**src/rtl/uart_pkg.sv**
```systemverilog
// Shared encodings for the UART message sequencer: request types,
// one-hot text strobe positions and per-message lengths.
package uart_pkg;

  typedef enum logic [1:0] {
    MSG_OK     = 2'd0,
    MSG_FAIL   = 2'd1,
    MSG_HEX    = 2'd2,
    MSG_PROMPT = 2'd3
  } msg_t;

  localparam int unsigned TXT_O     = 7;
  localparam int unsigned TXT_K     = 6;
  localparam int unsigned TXT_F     = 5;
  localparam int unsigned TXT_A     = 4;
  localparam int unsigned TXT_I     = 3;
  localparam int unsigned TXT_L     = 2;
  localparam int unsigned TXT_LF    = 1;
  localparam int unsigned TXT_RIGHT = 0;

  localparam logic [2:0] LEN_OK     = 3'd4;
  localparam logic [2:0] LEN_FAIL   = 3'd6;
  localparam logic [2:0] LEN_HEX    = 3'd6;
  localparam logic [2:0] LEN_PROMPT = 3'd1;

  function automatic logic [7:0] txt(input int unsigned b);
    return 8'b1 << b;
  endfunction

  function automatic logic [2:0] len_of(input msg_t t);
    logic [2:0] n;
    unique case (t)
      MSG_OK:   n = LEN_OK;
      MSG_FAIL: n = LEN_FAIL;
      MSG_HEX:  n = LEN_HEX;
      default:  n = LEN_PROMPT;
    endcase
    return n;
  endfunction

endpackage

```
**src/rtl/uart_msg_rom.sv**
```systemverilog
// Character table: maps (message type, index, data) to the strobe
// that character needs, plus a flag marking the final character.
module uart_msg_rom
  import uart_pkg::*;
(
  input  msg_t        mtype,
  input  logic [2:0]  idx,
  input  logic [15:0] data,
  output logic [7:0]  text,
  output logic        num,
  output logic [3:0]  nib,
  output logic        last
);

  always_comb begin
    text = '0;
    num  = 1'b0;
    nib  = '0;
    last = (idx == len_of(mtype) - 3'd1);
    unique case (mtype)
      MSG_OK: begin
        case (idx)
          3'd0:    text = txt(TXT_O);
          3'd1:    text = txt(TXT_K);
          3'd2:    text = txt(TXT_LF);
          default: text = txt(TXT_RIGHT);
        endcase
      end
      MSG_FAIL: begin
        case (idx)
          3'd0:    text = txt(TXT_F);
          3'd1:    text = txt(TXT_A);
          3'd2:    text = txt(TXT_I);
          3'd3:    text = txt(TXT_L);
          3'd4:    text = txt(TXT_LF);
          default: text = txt(TXT_RIGHT);
        endcase
      end
      MSG_HEX: begin
        case (idx)
          3'd0: begin
            num = 1'b1;
            nib = data[15:12];
          end
          3'd1: begin
            num = 1'b1;
            nib = data[11:8];
          end
          3'd2: begin
            num = 1'b1;
            nib = data[7:4];
          end
          3'd3: begin
            num = 1'b1;
            nib = data[3:0];
          end
          3'd4:    text = txt(TXT_LF);
          default: text = txt(TXT_RIGHT);
        endcase
      end
      default: text = txt(TXT_RIGHT);
    endcase
  end

endmodule

```
**src/rtl/uart_msg_seq.sv**
```systemverilog
// Message sequencer: issues one encoder strobe per character and
// waits for TX_DONE between characters, aborting on a watchdog.
module uart_msg_seq
  import uart_pkg::*;
#(
  parameter int TIMEOUT_CYC = 200000
) (
  input  logic        CLK_100M,
  input  logic        SYS_RST,
  input  logic        REQ_VALID,
  input  logic [1:0]  REQ_TYPE,
  input  logic [15:0] REQ_DATA,
  output logic        REQ_READY,
  input  logic        TX_DONE,
  output logic [7:0]  SEQ_TEXT,
  output logic        SEQ_NUM,
  output logic [3:0]  SEQ_DBACK,
  output logic        SEQ_BUSY,
  output logic        SEQ_ERR
);

  localparam int CW = $clog2(TIMEOUT_CYC);
  localparam logic [CW-1:0] TMAX = CW'(TIMEOUT_CYC - 1);

  typedef enum logic [1:0] {
    IDLE  = 2'd0,
    ISSUE = 2'd1,
    WAIT  = 2'd2
  } st_t;

  st_t           state, nxt;
  msg_t          mtype, ty_n;
  logic [15:0]   data, dt_n;
  logic [2:0]    idx, idx_n;
  logic [CW-1:0] cnt, cnt_n, cnt_inc;
  logic          last_q, err_n;
  logic [7:0]    r_text;
  logic          r_num, r_last;
  logic [3:0]    r_nib;

  assign REQ_READY = (state == IDLE);
  assign cnt_inc = (cnt == '1) ? cnt : cnt + 1'b1;

  always_comb begin
    nxt   = state;
    idx_n = idx;
    cnt_n = cnt;
    ty_n  = mtype;
    dt_n  = data;
    err_n = 1'b0;
    unique case (state)
      IDLE: begin
        if (REQ_VALID) begin
          ty_n  = msg_t'(REQ_TYPE);
          dt_n  = REQ_DATA;
          idx_n = '0;
          nxt   = ISSUE;
        end
      end
      ISSUE: begin
        cnt_n = '0;
        nxt   = WAIT;
      end
      WAIT: begin
        cnt_n = cnt_inc;
        if (TX_DONE) begin
          if (last_q) begin
            nxt = IDLE;
          end else begin
            idx_n = idx + 3'd1;
            nxt   = ISSUE;
          end
        end else if (cnt_inc == TMAX) begin
          nxt   = IDLE;
          err_n = 1'b1;
        end
      end
      default: nxt = IDLE;
    endcase
  end

  // Looked up with next-cycle values so the strobe can be registered
  uart_msg_rom u_rom (
    .mtype (ty_n),
    .idx   (idx_n),
    .data  (dt_n),
    .text  (r_text),
    .num   (r_num),
    .nib   (r_nib),
    .last  (r_last)
  );

  always_ff @(posedge CLK_100M or posedge SYS_RST) begin
    if (SYS_RST) begin
      state     <= IDLE;
      mtype     <= MSG_OK;
      data      <= '0;
      idx       <= '0;
      cnt       <= '0;
      last_q    <= 1'b0;
      SEQ_TEXT  <= '0;
      SEQ_NUM   <= 1'b0;
      SEQ_DBACK <= '0;
      SEQ_BUSY  <= 1'b0;
      SEQ_ERR   <= 1'b0;
    end else begin
      state    <= nxt;
      mtype    <= ty_n;
      data     <= dt_n;
      idx      <= idx_n;
      cnt      <= cnt_n;
      SEQ_BUSY <= (nxt != IDLE);
      SEQ_ERR  <= err_n;
      if (nxt == ISSUE) begin
        SEQ_TEXT  <= r_text;
        SEQ_NUM   <= r_num;
        SEQ_DBACK <= r_num ? r_nib : 4'd0;
        last_q    <= r_last;
      end else begin
        SEQ_TEXT  <= '0;
        SEQ_NUM   <= 1'b0;
        SEQ_DBACK <= '0;
      end
    end
  end

endmodule

```
**config.mk**
```make
export PLATFORM = ihp-sg13g2
export DESIGN_NAME = uart_msg_seq
export DESIGN_NICKNAME = d
export VERILOG_FILES = /design/src/rtl/uart_pkg.sv /design/src/rtl/uart_msg_rom.sv /design/src/rtl/uart_msg_seq.sv
export SDC_FILE = /design/constraint.sdc
export NUM_CORES = 1
export LEC_CHECK = 0
export BUFFER_PORTS_ARGS = -buffer_cell sg13g2_buf_4
export CORE_MARGIN = 20
export CORE_UTILIZATION = 30
export CTS_CLUSTER_SIZE = 6
export DETAILED_ROUTE_END_ITERATION = 12
export PLACE_DENSITY = 0.54
export SLEW_MARGIN = 25
export SYNTH_ARGS = -nofsm -noshare
export SYNTH_HDL_FRONTEND = slang
export SYNTH_SLANG_ARGS = --single-unit
```
**constraint.sdc**
```tcl
create_clock -name CLK_100M -period 4.96 [get_ports CLK_100M]
set_clock_uncertainty 0.05 [all_clocks]
set_input_delay 0.992 -clock CLK_100M [delete_from_list [all_inputs] [get_ports CLK_100M]]
set_output_delay 0.992 -clock CLK_100M [all_outputs]
set_load 0.02 [all_outputs]
```
Word level (Yosys, flattened, before mapping)

Index checks and enable logic that the tools add are counted.

Add/subtract/negate cells: 3
Multipliers: 0
Divide/modulo/power cells: 0
$lt $le $gt $ge: 0
Equal/unequal tests: 12
Shift operators: 0
Mux-type cells: 31
Bitwise logic cells: 0
Reduce and logical (&&, ||, !) cells: 7

Operator list:

| operator                                            | number |
|---|---|
| case mux 8 bit (3 select lines)                     | 2 |
| equality test 18 bit, second input constant         | 2 |
| case mux 18 bit (2 select lines)                    | 1 |
| two-way mux 16 bit                                  | 2 |
| case mux 6 bit (5 select lines)                     | 1 |
| adder 18 x 1 -> 18 bit, second input constant       | 1 |
| two-way mux 18 bit                                  | 1 |
| case mux 4 bit (4 select lines)                     | 1 |
| two-way mux 4 bit                                   | 3 |
| case mux 3 bit (2 select lines)                     | 2 |
| two-way mux 2 bit                                   | 5 |
| two-way mux 3 bit                                   | 3 |
| two-way mux 8 bit                                   | 1 |
| two-way mux 1 bit                                   | 7 |
| equality test 2 x 1 -> 1 bit, second input constant | 3 |
| equality test 3 x 2 -> 1 bit, second input constant | 2 |
| case mux 2 bit (3 select lines)                     | 1 |
| equality test 2 bit, second input constant          | 2 |
| logical NOT 2 bit                                   | 2 |
| case mux 2 bit (2 select lines)                     | 1 |
| nonzero test 2 bit                                  | 2 |
| OR reduction 4 bit                                  | 1 |
| adder 3 x 1 -> 3 bit, second input constant         | 1 |
| equality test 3 x 1 -> 1 bit, second input constant | 1 |
| 5 further kinds                                     | 5 |

Flip-flop bits (word level): 57
Bits in latches: 0
RAM bits: 0
Memory bits (read-only): 0
Input port bits: 22
Output and inout bits: 16
Memories kept: 0

Depth between registers and ports, before layout

Gate-level depths: netlist of run 1.

Depth after elaboration: 10
Depth in mapped cells: 9
Mapped depth without buffers: 6

Cells and area by module

Synthesis of run 1 repeated with hierarchy kept, for this count alone.

Cell total of the unflattened synthesis: 273
Area, all modules: 5,167.2 µm²

By module, submodules not included:

| module       | instances | cells an instance | area each (µm²) |
|---|---|---|---|
| uart_msg_seq | 1         | 233               | 4,575.8 |
| uart_msg_rom | 1         | 40                | 591.4 |

Worst setup path after synthesis of run 1

No wires, ideal clock.

Kind: input to register
From: input REQ_VALID
To: register mtype[1]
Arrival time: 1.799 ns
Data required time: 4.788 ns
Path slack: 2.989 ns
Stages: 5
Path buffers: 3
Path through: and2_1 buf_2 buf_1 buf_1 mux2_1

Word-level cells in the longest chain between the ends: 2

Ends and longest elaborated chain:

| what                 | line                | RTL |
|---|---|---|
| from (decl)          | uart_msg_seq.sv:10  | `input logic REQ_VALID,` |
| two-way mux 2 bit    | uart_msg_seq.sv:53  | `if (REQ_VALID) begin` |
| two-way mux 2 bit    | uart_msg_seq.sv:51  | `unique case (state)` |
| named net ty_n[1]    | uart_msg_seq.sv:32  | `msg_t mtype, ty_n;` |
| to (signal assigned) | uart_msg_seq.sv:108 | `mtype <= ty_n;` |
| to (decl)            | uart_msg_seq.sv:32  |  |

The timed path passes the listed nets, and every way through them passes these cells.
A chain may end at the register's enable or synchronous reset.

Worst setup path after layout of run 1

From: input REQ_VALID
To: register SEQ_DBACK[0]

Word-level cells in the longest chain between the ends: 8
Elaborated cells on any way between the ends: 21

Ends and longest elaborated chain:

| what                                                       | line                | RTL |
|---|---|---|
| two-way mux 3 bit                                          | uart_msg_seq.sv:53  |  |
| case mux 3 bit (2 select lines)                            | uart_msg_seq.sv:51  |  |
| equality test 3 x 1 -> 1 bit, or another cell as far along | uart_msg_rom.sv:40  | `case (idx)` |
| OR reduction 4 bit (no line)                               | -                   |  |
| two-way mux 1 bit                                          | uart_msg_rom.sv:40  |  |
| two-way mux 1 bit                                          | uart_msg_rom.sv:20  | `unique case (mtype)` |
| two-way mux 4 bit                                          | uart_msg_seq.sv:117 | `SEQ_DBACK <= r_num ? r_nib : 4'd0;` |
| two-way mux 4 bit (*)                                      | uart_msg_seq.sv:114 | `if (nxt == ISSUE) begin` |
| to (signal assigned)                                       | uart_msg_seq.sv:117 |  |
| to (decl)                                                  | uart_msg_seq.sv:17  | `output logic [3:0] SEQ_DBACK,` |

Mark *: on every way between the ends. The rest lies on a longest branch, timed or not.

==> results of run 1 <==
[metal layers]
layer / vias up / part of all wire [%] / wire length, µm / global-route usage [%]
Metal1: 1250 / - / - / -
Metal2: 1165 / 53 / 5450 / 11.8
Metal3: 34 / 46 / 4690 / 7.96
Metal4: 0 / 1.1 / 110 / 0
Metal5: - / 0 / 0 / 0
[sequential cells by signal (all words and copies together), names as in the netlist]
register,cells
SEQ_DBACK,4
SEQ_ERR,1
idx,3
state,2
last_q,1
cnt,18
SEQ_NUM,1
SEQ_TEXT,8
mtype,2
SEQ_BUSY,1
data,16
[where the power goes]
group,internal (W),total [W],switching [W]
Clock,0.000246,0.000383,0.000136
Combinational,0.000172,0.000384,0.000212
Sequential,0.000788,0.000837,0.0000493
[path summary, 6_finish.rpt]
check	cells past startpoint	end	slack, ns	start
max in group asynchronous	5	cnt[4]	3.17	SYS_RST
min	1	data[2]	0.27	data[2]
min in group asynchronous	2	SEQ_TEXT[3]	0.92	SYS_RST
max reg2reg	6	SEQ_BUSY	3.14	cnt[6]
min reg2reg	1	data[2]	0.27	data[2]
max	7	SEQ_DBACK[0]	2.91	REQ_VALID
[cells by family (layout without fill, tap and decap cells)]
family                    after synthesis  in the layout
muxes                                  18             18
and+or+nand+nor                       130            130
buffers and inverters                  25             95
DFF                                    57             57
AOI/OAI and AO/OA                      64             64
xor gates and xnor gates                2              2
[critical path: stages]
cell and delay [ns]:
buf_4 0.08, and2_1 0.18, buf_1 0.23, buf_1 0.24, buf_1 0.24, a221oi_1 0.13
a21oi_1 0.10
[per-stage QoR]
| step | hold WS (ns) | area [µm²] |
|---|---|---|
| global placement | 0.258 | 5840 |
| floorplan | 0.241 | 5290 |
| CTS | 0.268 | 6270 |
| detailed placement | 0.258 | 5840 |
| finish | 0.266 | 6270 |
| global route | 0.282 | 6270 |
[cells in the final DEF, fill, tap and decap left out, types with 2 or more instances in the layout]
cell type,count
dfrbpq_1,57
buf_4,38
nand2_1,27
buf_1,24
a21oi_1,22
o21ai_1,18
mux2_1,18
inv_1,17
buf_8,16
nor2_1,14
and2_1,14
a221oi_1,14
nand2b_1,12
nor3_1,12
nand4_1,11
and3_1,9
nor2b_1,9
a22oi_1,6
nand3b_1,5
nor4_1,5
nand3_1,4
a21o_1,3
nor4_2,2
xnor2_1,2
[layout make-up]
type,count,area [µm²]
clock inverter,7,38.1
sequential,57,2790
fill,1072,10800
multi-input combinational,214,2280
timing repair buffer,61,711
inverter,10,54.4
clock buffer,17,392
==> flow_summary.ini, run 1 <==
[logic_synthesis]
yosysWarnings = 1
ys_seq_area_share_pct = 52.8
synth.distinct_cells = 32
syn-num-nets = 318
synth_comb_area_leader = simple AND/OR/NAND/NOR gates
yosys.area_share.simple_pct = 23.4
synth_compound_area_share_pct = 12.9
synth_area_per_cell_um2 = 17.9
synth_mux_area_share_pct = 6.18
synth-xor-area-share_pct = 0.549
synth_ff_type = dfrbpq_1
synthesis.instances = 296
synth_area_mm2 = 0.00529
synth_area_leaders = dfrbpq_1 53%, mux2_1 6.2%, a221oi_1 3.8%
synth_common_cells = 57 x dfrbpq_1, 27 x nand2_1, 22 x a21oi_1, 18 x mux2_1, 18 x o21ai_1
synth.most_common_cell = dfrbpq_1
synth_top_cell_by_area = dfrbpq_1
netlist.area_leader.share_pct = 52.8
synth_seq_cells = 57

[run_status]
violations = max-fanout violations
outcome = finished with violations

[floorplan]
start_util_pct = 31.1
die_width_um = 173
fp.coreArea_mm2 = 0.0170
io_pins = 38
die_area_mm2 = 0.0298
num_tap_cells = 0
fp-row-count = 34
die_h_um = 173

[clock_network]
cts-root-buf = buf_4
htreeDepth = 4
holdBufCountCts = 0
cts_max_path_buffers = 2
cts_inserted_buffers = 17
cts_resized = 0
postCtsSetupBuffers = 0
cts_tree = built
clkSlewWorstSetupHoldPaths_ns = 0.03
clkLatencyLatePin_ns = 0.33
cts.sinks = 57

[timing]
final_hold_viol_count = 0
rsz0062_at_grt = false
drv_fanout = 1
min_period_ns = 2.05
achievable-frequency_mhz = 487
fin_tns_setup_ns = 0
maxSlewViolCount = 0
tightest_slew_ns = 0.493
setup_viol = 0
relSlewSlack_pct = 80.3
setup_ws_ns = 2.91
finalCritPeriodShare_pct = 41.4

[detailed_routing]
drt_iter0_drc = 127
wl_per_cell_um = 28.0
ant_nets = 0
drt-pass1-iter-count = 4
viasPerCell = 6.69
drc = 0
via_count = 2449
routed_wl_um = 10200

[critical_path]
cp_max_fo = 8
cp-start-kind = input port
critical_path_class = in -> reg
crit_required_ns = 5.10
cp-end-kind = flop
crit_arrival_ns = 2.19

[placed_design]
hpwl_um = 7770
preCtsSetupSlack_ns = 2.58
dpl.cell_count = 342
port-buffer-count = 37
globalplace.congestion = 0.474

[global_route]
first_global_vias = 2517
grt_pass1_wl_um = 16200
grt_start_max_net_pins = 17
overflow = 0
grt_usage_pct = 4.85
grt_antenna_before_repair = 0

[power]
vdd_ir_drop_max_mv = 5.05
powerDensity_mw_per_mm2 = 256
power.total_w = 0.00160
leakagePower_nw = 708

[final_layout]
area_delta_synth_final_pct = 18.5
drive_gt1_share_pct = 16.7
antenna_cells = 0
finalNonFillerCells = 366
final_util_pct = 36.8
nNetsFinal = 383

[run]
drv_cap = 0

[min_path]
worstHoldPathType = reg -> reg
Power figures use the tool's default switching activity.
==> run 2, diff against run 1 <==
Settings changed: ABC_AREA from default to 1, PLACE_DENSITY 0.54 to 0.55.
Clock period 4.96 ns to 2.1 ns, I/O delays scaled along.
==> flow_summary.ini, run 2 <==
[floorplan]
fp-row-count = 33
num_tap_cells = 0
io_pins = 38
die_h_um = 168
fp.coreArea_mm2 = 0.0160
start_util_pct = 31.0
die_area_mm2 = 0.0284
die_width_um = 168

[clock_network]
clkLatencyLatePin_ns = 0.32
htreeDepth = 4
clkSlewWorstSetupHoldPaths_ns = 0.03
cts_max_path_buffers = 2
cts_tree = built
cts-root-buf = buf_4
cts_inserted_buffers = 17
cts.sinks = 57
holdBufCountCts = 0

[critical_path]
cp_max_fo = 6
slowest_delay_ns = 0.20
cpMaxStageDelayCell = dfrbpq_2
crit_arrival_ns = 2.07
worstPathCellList = nand2_2 -> nor3_2 -> nand4_1 -> nor3_2 -> nand3_1 -> nor3_2 -> nand3_1 -> xnor2_1 -> nor2_1 -> nand3_1 -> nand2_1 -> nand2_2 -> nand2_2 -> buf_2 -> a21oi_1
cp-end-kind = flop
cp_top_family = simple AND/OR/NAND/NOR gates
cp-start-kind = flop
cp_num_buf_inv = 1
rr_worst_depth = 15
critical_path_class = reg -> reg
worst-path-stages = 15
crit_required_ns = 2.25

[detailed_routing]
via_count = 2223
viasPerCell = 5.63
drt-pass1-iter-count = 4
wl_per_cell_um = 22.9
routed_wl_um = 9030
drt_iter0_drc = 55
drc = 0
ant_nets = 0

[timing]
relSlewSlack_pct = 88.6
achievable-frequency_mhz = 523
maxSlewViolCount = 0
tightest_slew_ns = 0.286
fin_tns_setup_ns = 0
setup_viol = 0
setup_ws_ns = 0.187
min_period_ns = 1.91
drv_fanout = 1
finalCritPeriodShare_pct = 91.1
final_hold_viol_count = 0

[logic_synthesis]
synth_area_per_cell_um2 = 16.2
ys_seq_area_share_pct = 56.4
netlist.area_leader.share_pct = 56.4
synthesis.instances = 306
synth_area_mm2 = 0.00495
synth_common_cells = 57 x dfrbpq_1, 48 x inv_1, 45 x o21ai_1, 34 x nor2_1, 24 x a21oi_1
synth_area_leaders = dfrbpq_1 56%, o21ai_1 8.2%, inv_1 5.3%
synth.most_common_cell = dfrbpq_1
synth_ff_type = dfrbpq_1
syn-num-nets = 328
synth_seq_cells = 57
yosysWarnings = 1
synth.distinct_cells = 24
synth_top_cell_by_area = dfrbpq_1

[placed_design]
hpwl_um = 6980
port-buffer-count = 37
globalplace.congestion = 0.508
preCtsSetupSlack_ns = 0.120
dpl.cell_count = 366
dpl_cell_area_mm2 = 0.00566

[global_route]
grt_pass1_wl_um = 14500
first_global_vias = 2353
grt_usage_pct = 4.59
grt_start_max_net_pins = 17
grt_antenna_before_repair = 0
overflow = 0

[power]
powerDensity_mw_per_mm2 = 615
vdd_ir_drop_max_mv = 4.45
leakagePower_nw = 652

[final_layout]
reg_top3 = cnt: 18 flops, data: 16 flops, SEQ_TEXT: 8 flops
finalNonFillerCells = 395
drive_gt1_share_pct = 17.7
nNetsFinal = 412
largest_register_ffs = 18
layout_common_cells = 56 x dfrbpq_1, 55 x inv_1, 45 x o21ai_1, 39 x buf_4, 34 x nor2_1
fillers = 1007
final_common_cell = dfrbpq_1
area_delta_synth_final_pct = 24.0
stdcell_area_mm2 = 0.00614
top_register = cnt
antenna_cells = 0

[run_status]
outcome = finished with violations
violations = max-fanout violations

[min_path]
hold_depth = 2
worstHoldPathType = reg -> reg

[run]
drv_cap = 0
==> run 2: cell count changes in the layout (fill, tap and decap cells not counted), moves of 13 or more <==
cell / delta
a221oi_1: -14
and2_1: -14
inv_1: +38
mux2_1: -13
nand2_1: -13
nor2_1: +20
o21ai_1: +27
==> run 2: worst paths after layout <==
check                      startpoint     endpoint  slack (ns)
min in group asynchronous     SYS_RST      data[0]        0.36
max reg2reg                    cnt[1]  SEQ_TEXT[0]        0.19
max in group asynchronous     SYS_RST       cnt[6]        1.14
min reg2reg                    last_q       last_q        0.24
min                            last_q       last_q        0.24
max                            cnt[1]  SEQ_TEXT[0]        0.19
==> run 2: repair_timing <==
item / CTS / global route
endpoints found under the setup margin: 0 / 11
resized for setup: 0 / 2
endpoints found under the hold margin: 0 / 0
setup buffers: 0 / 5
==> run 2: worst register-to-register path, stage by stage (launching register included) <==
cell	delay, ns
dfrbpq_2	0.20
nand2_2	0.06
nor3_2	0.09
nand4_1	0.15
nor3_2	0.14
nand3_1	0.13
nor3_2	0.10
nand3_1	0.16
xnor2_1	0.15
nor2_1	0.07
nand3_1	0.11
nand2_1	0.07
nand2_2	0.07
nand2_2	0.09
buf_2	0.11
a21oi_1	0.03
==> run 2: metal layers <==
metal | wire length (µm) | vias to the layer above | track usage [%] | share of wire, %
Metal1 | - | 1221 | - | -
Metal2 | 4790 | 972 | 11.3 | 53
Metal3 | 4120 | 30 | 7.47 | 46
Metal4 | 127 | 0 | 0.0161 | 1.4
Metal5 | 0 | - | 0 | 0
==> run 2: where the power goes <==
group / internal (W) / switching, W
sequential: 0.00187 / 0.0000680
combinational: 0.000356 / 0.000573
clock: 0.000582 / 0.000320
==> run 2: cell type report <==
type	instances	area, µm²	share of cell area (%)
repair buffers	72	806	13.1
flip-flops and latches	57	2790	45.5
clock inverters	7	38.1	0.621
inverters	50	279	4.55
clock buffers	17	392	6.39
multi-input cells	192	1830	29.8
==> run 2: through the flow <==
step	power, W	utilization [%]	hold WS, ns
finish	0.00377	38.4	0.242
global route	0.00399	38.4	0.235
CTS	0.00379	38.1	0.248
detailed placement	0.00288	35.4	0.239
global placement	0.00288	35.4	0.242
floorplan	0.00257	-	0.217
==> run 2: cells by family (layout without fill, tap and decap cells) <==
family          Yosys count  after routing  share of synthesized area (%)
flops                    57             57                           56.4
compound gates           77             77                           14.6
mux                       5              5                           1.83
simple gates            100            100                           17.6
xor+xnor                 10             10                           2.93
buf+inv                  57            146                           6.67
==> run 3, diff against run 2 <==
Settings changed: ABC_AREA 1 to default, PLACE_DENSITY 0.55 to 0.54.
==> flow_summary.ini, run 3 (same netlist as run 1, synthesis figures left out) <==
[critical_path]
cp_max_fo = 7
slowest_delay_ns = 0.25
worst-path-stages = 6
cp_top_family = simple AND/OR/NAND/NOR gates
crit_required_ns = 2.23
critical_path_class = reg -> reg
rr_worst_depth = 6
cpMaxStageDelayCell = nor4_2
crit_arrival_ns = 1.75
cp-start-kind = flop
cp_num_buf_inv = 1
worstPathCellList = nand4_1 -> buf_1 -> nor4_2 -> a21oi_2 -> and3_1 -> a221oi_1
cp-end-kind = flop

[power]
powerDensity_mw_per_mm2 = 603
leakagePower_nw = 704
vdd_ir_drop_max_mv = 7.94

[floorplan]
start_util_pct = 31.1
fp.coreArea_mm2 = 0.0170
die_width_um = 173
io_pins = 38
num_tap_cells = 0
die_h_um = 173
fp-row-count = 34
die_area_mm2 = 0.0298

[global_route]
first_global_vias = 2536
grt_antenna_before_repair = 0
grt_usage_pct = 4.94
grt_pass1_wl_um = 16200
overflow = 0
grt_start_max_net_pins = 17

[detailed_routing]
via_count = 2447
routed_wl_um = 10200
drc = 0
viasPerCell = 6.65
ant_nets = 0
wl_per_cell_um = 27.7
drt-pass1-iter-count = 4
drt_iter0_drc = 108

[final_layout]
top_register = cnt
final_common_cell = dfrbpq_1
nNetsFinal = 385
final_util_pct = 36.9
reg_top3 = cnt: 18 flops, data: 16 flops, SEQ_TEXT: 8 flops
drive_gt1_share_pct = 16.8
largest_register_ffs = 18
layout_common_cells = 57 x dfrbpq_1, 38 x buf_4, 27 x nand2_1, 25 x buf_1, 22 x a21oi_1
fillers = 1084
finalNonFillerCells = 368
antenna_cells = 0
area_delta_synth_final_pct = 18.8

[min_path]
worstHoldPathType = in -> reg
hold_depth = 2

[clock_network]
cts_resized = 0
clkLatencyLatePin_ns = 0.33
cts_max_path_buffers = 2
postCtsSetupBuffers = 0
holdBufCountCts = 0
cts-root-buf = buf_4
clkSlewWorstSetupHoldPaths_ns = 0.03
cts_inserted_buffers = 17
htreeDepth = 4
cts_tree = built
cts.sinks = 57

[timing]
finalCritPeriodShare_pct = 77.4
drv_fanout = 1
maxSlewViolCount = 0
fin_tns_setup_ns = 0
tightest_slew_ns = 0.338
achievable-frequency_mhz = 615
rsz0062_at_grt = false
relSlewSlack_pct = 86.5
min_period_ns = 1.63
setup_viol = 0
final_hold_viol_count = 0

[placed_design]
globalplace.congestion = 0.469
dpl.cell_count = 344
hpwl_um = 7660
port-buffer-count = 37

[run_status]
outcome = finished with violations
violations = max-fanout violations

[run]
drv_cap = 0
run 3: layer usage:
metal	share of wire [%]	wire length (µm)	GRT usage, %	vias to the layer above
Metal5	0	0	0	-
Metal4	2.5	255	0	0
Metal3	48	4920	8.67	51
Metal2	49	5020	11.4	1137
Metal1	-	-	-	1259
run 3: cell type report:
class                           instances  area (µm²)  share of cell area (%)
Timing Repair Buffer                   63         728                    11.6
Inverter                               10        54.4                   0.867
Multi-Input combinational cell        214        2280                    36.3
Clock inverter                          7        38.1                   0.607
Clock buffer                           17         392                    6.24
Sequential cell                        57        2790                    44.5
run 3: worst paths after layout:
check	start	slack, ns	endpoint
worst max register to register	cnt[6]	0.47	cnt[3]
worst min-delay path	REQ_DATA[0]	0.23	data[0]
min in group asynchronous	SYS_RST	0.37	SEQ_TEXT[2]
max in group asynchronous	SYS_RST	1.16	data[14]
worst max-delay path	cnt[6]	0.47	cnt[3]
worst min register to register	data[15]	0.27	data[15]
run 3: power breakdown:
group | total, W | internal (W) | switching, W
Combinational | 0.000884 | 0.000407 | 0.000477
Clock | 0.000909 | 0.000582 | 0.000326
Sequential | 0.00199 | 0.00186 | 0.000133
Total | 0.00379 | 0.00285 | 0.000935
run 3: per-stage QoR:
step | hold WS, ns | total power [W] | instance area, µm² | setup slack [ns]
final | 0.234 | 0.00379 | 6280 | 0.475
after global routing | 0.207 | 0.00399 | 6280 | 0.261
after CTS | 0.220 | 0.00381 | 6280 | 0.476
after detailed placement | 0.260 | 0.00290 | 5850 | 0.406
after global placement | 0.259 | 0.00290 | 5850 | 0.437
after floorplan | 0.241 | 0.00262 | 5290 | 0.423
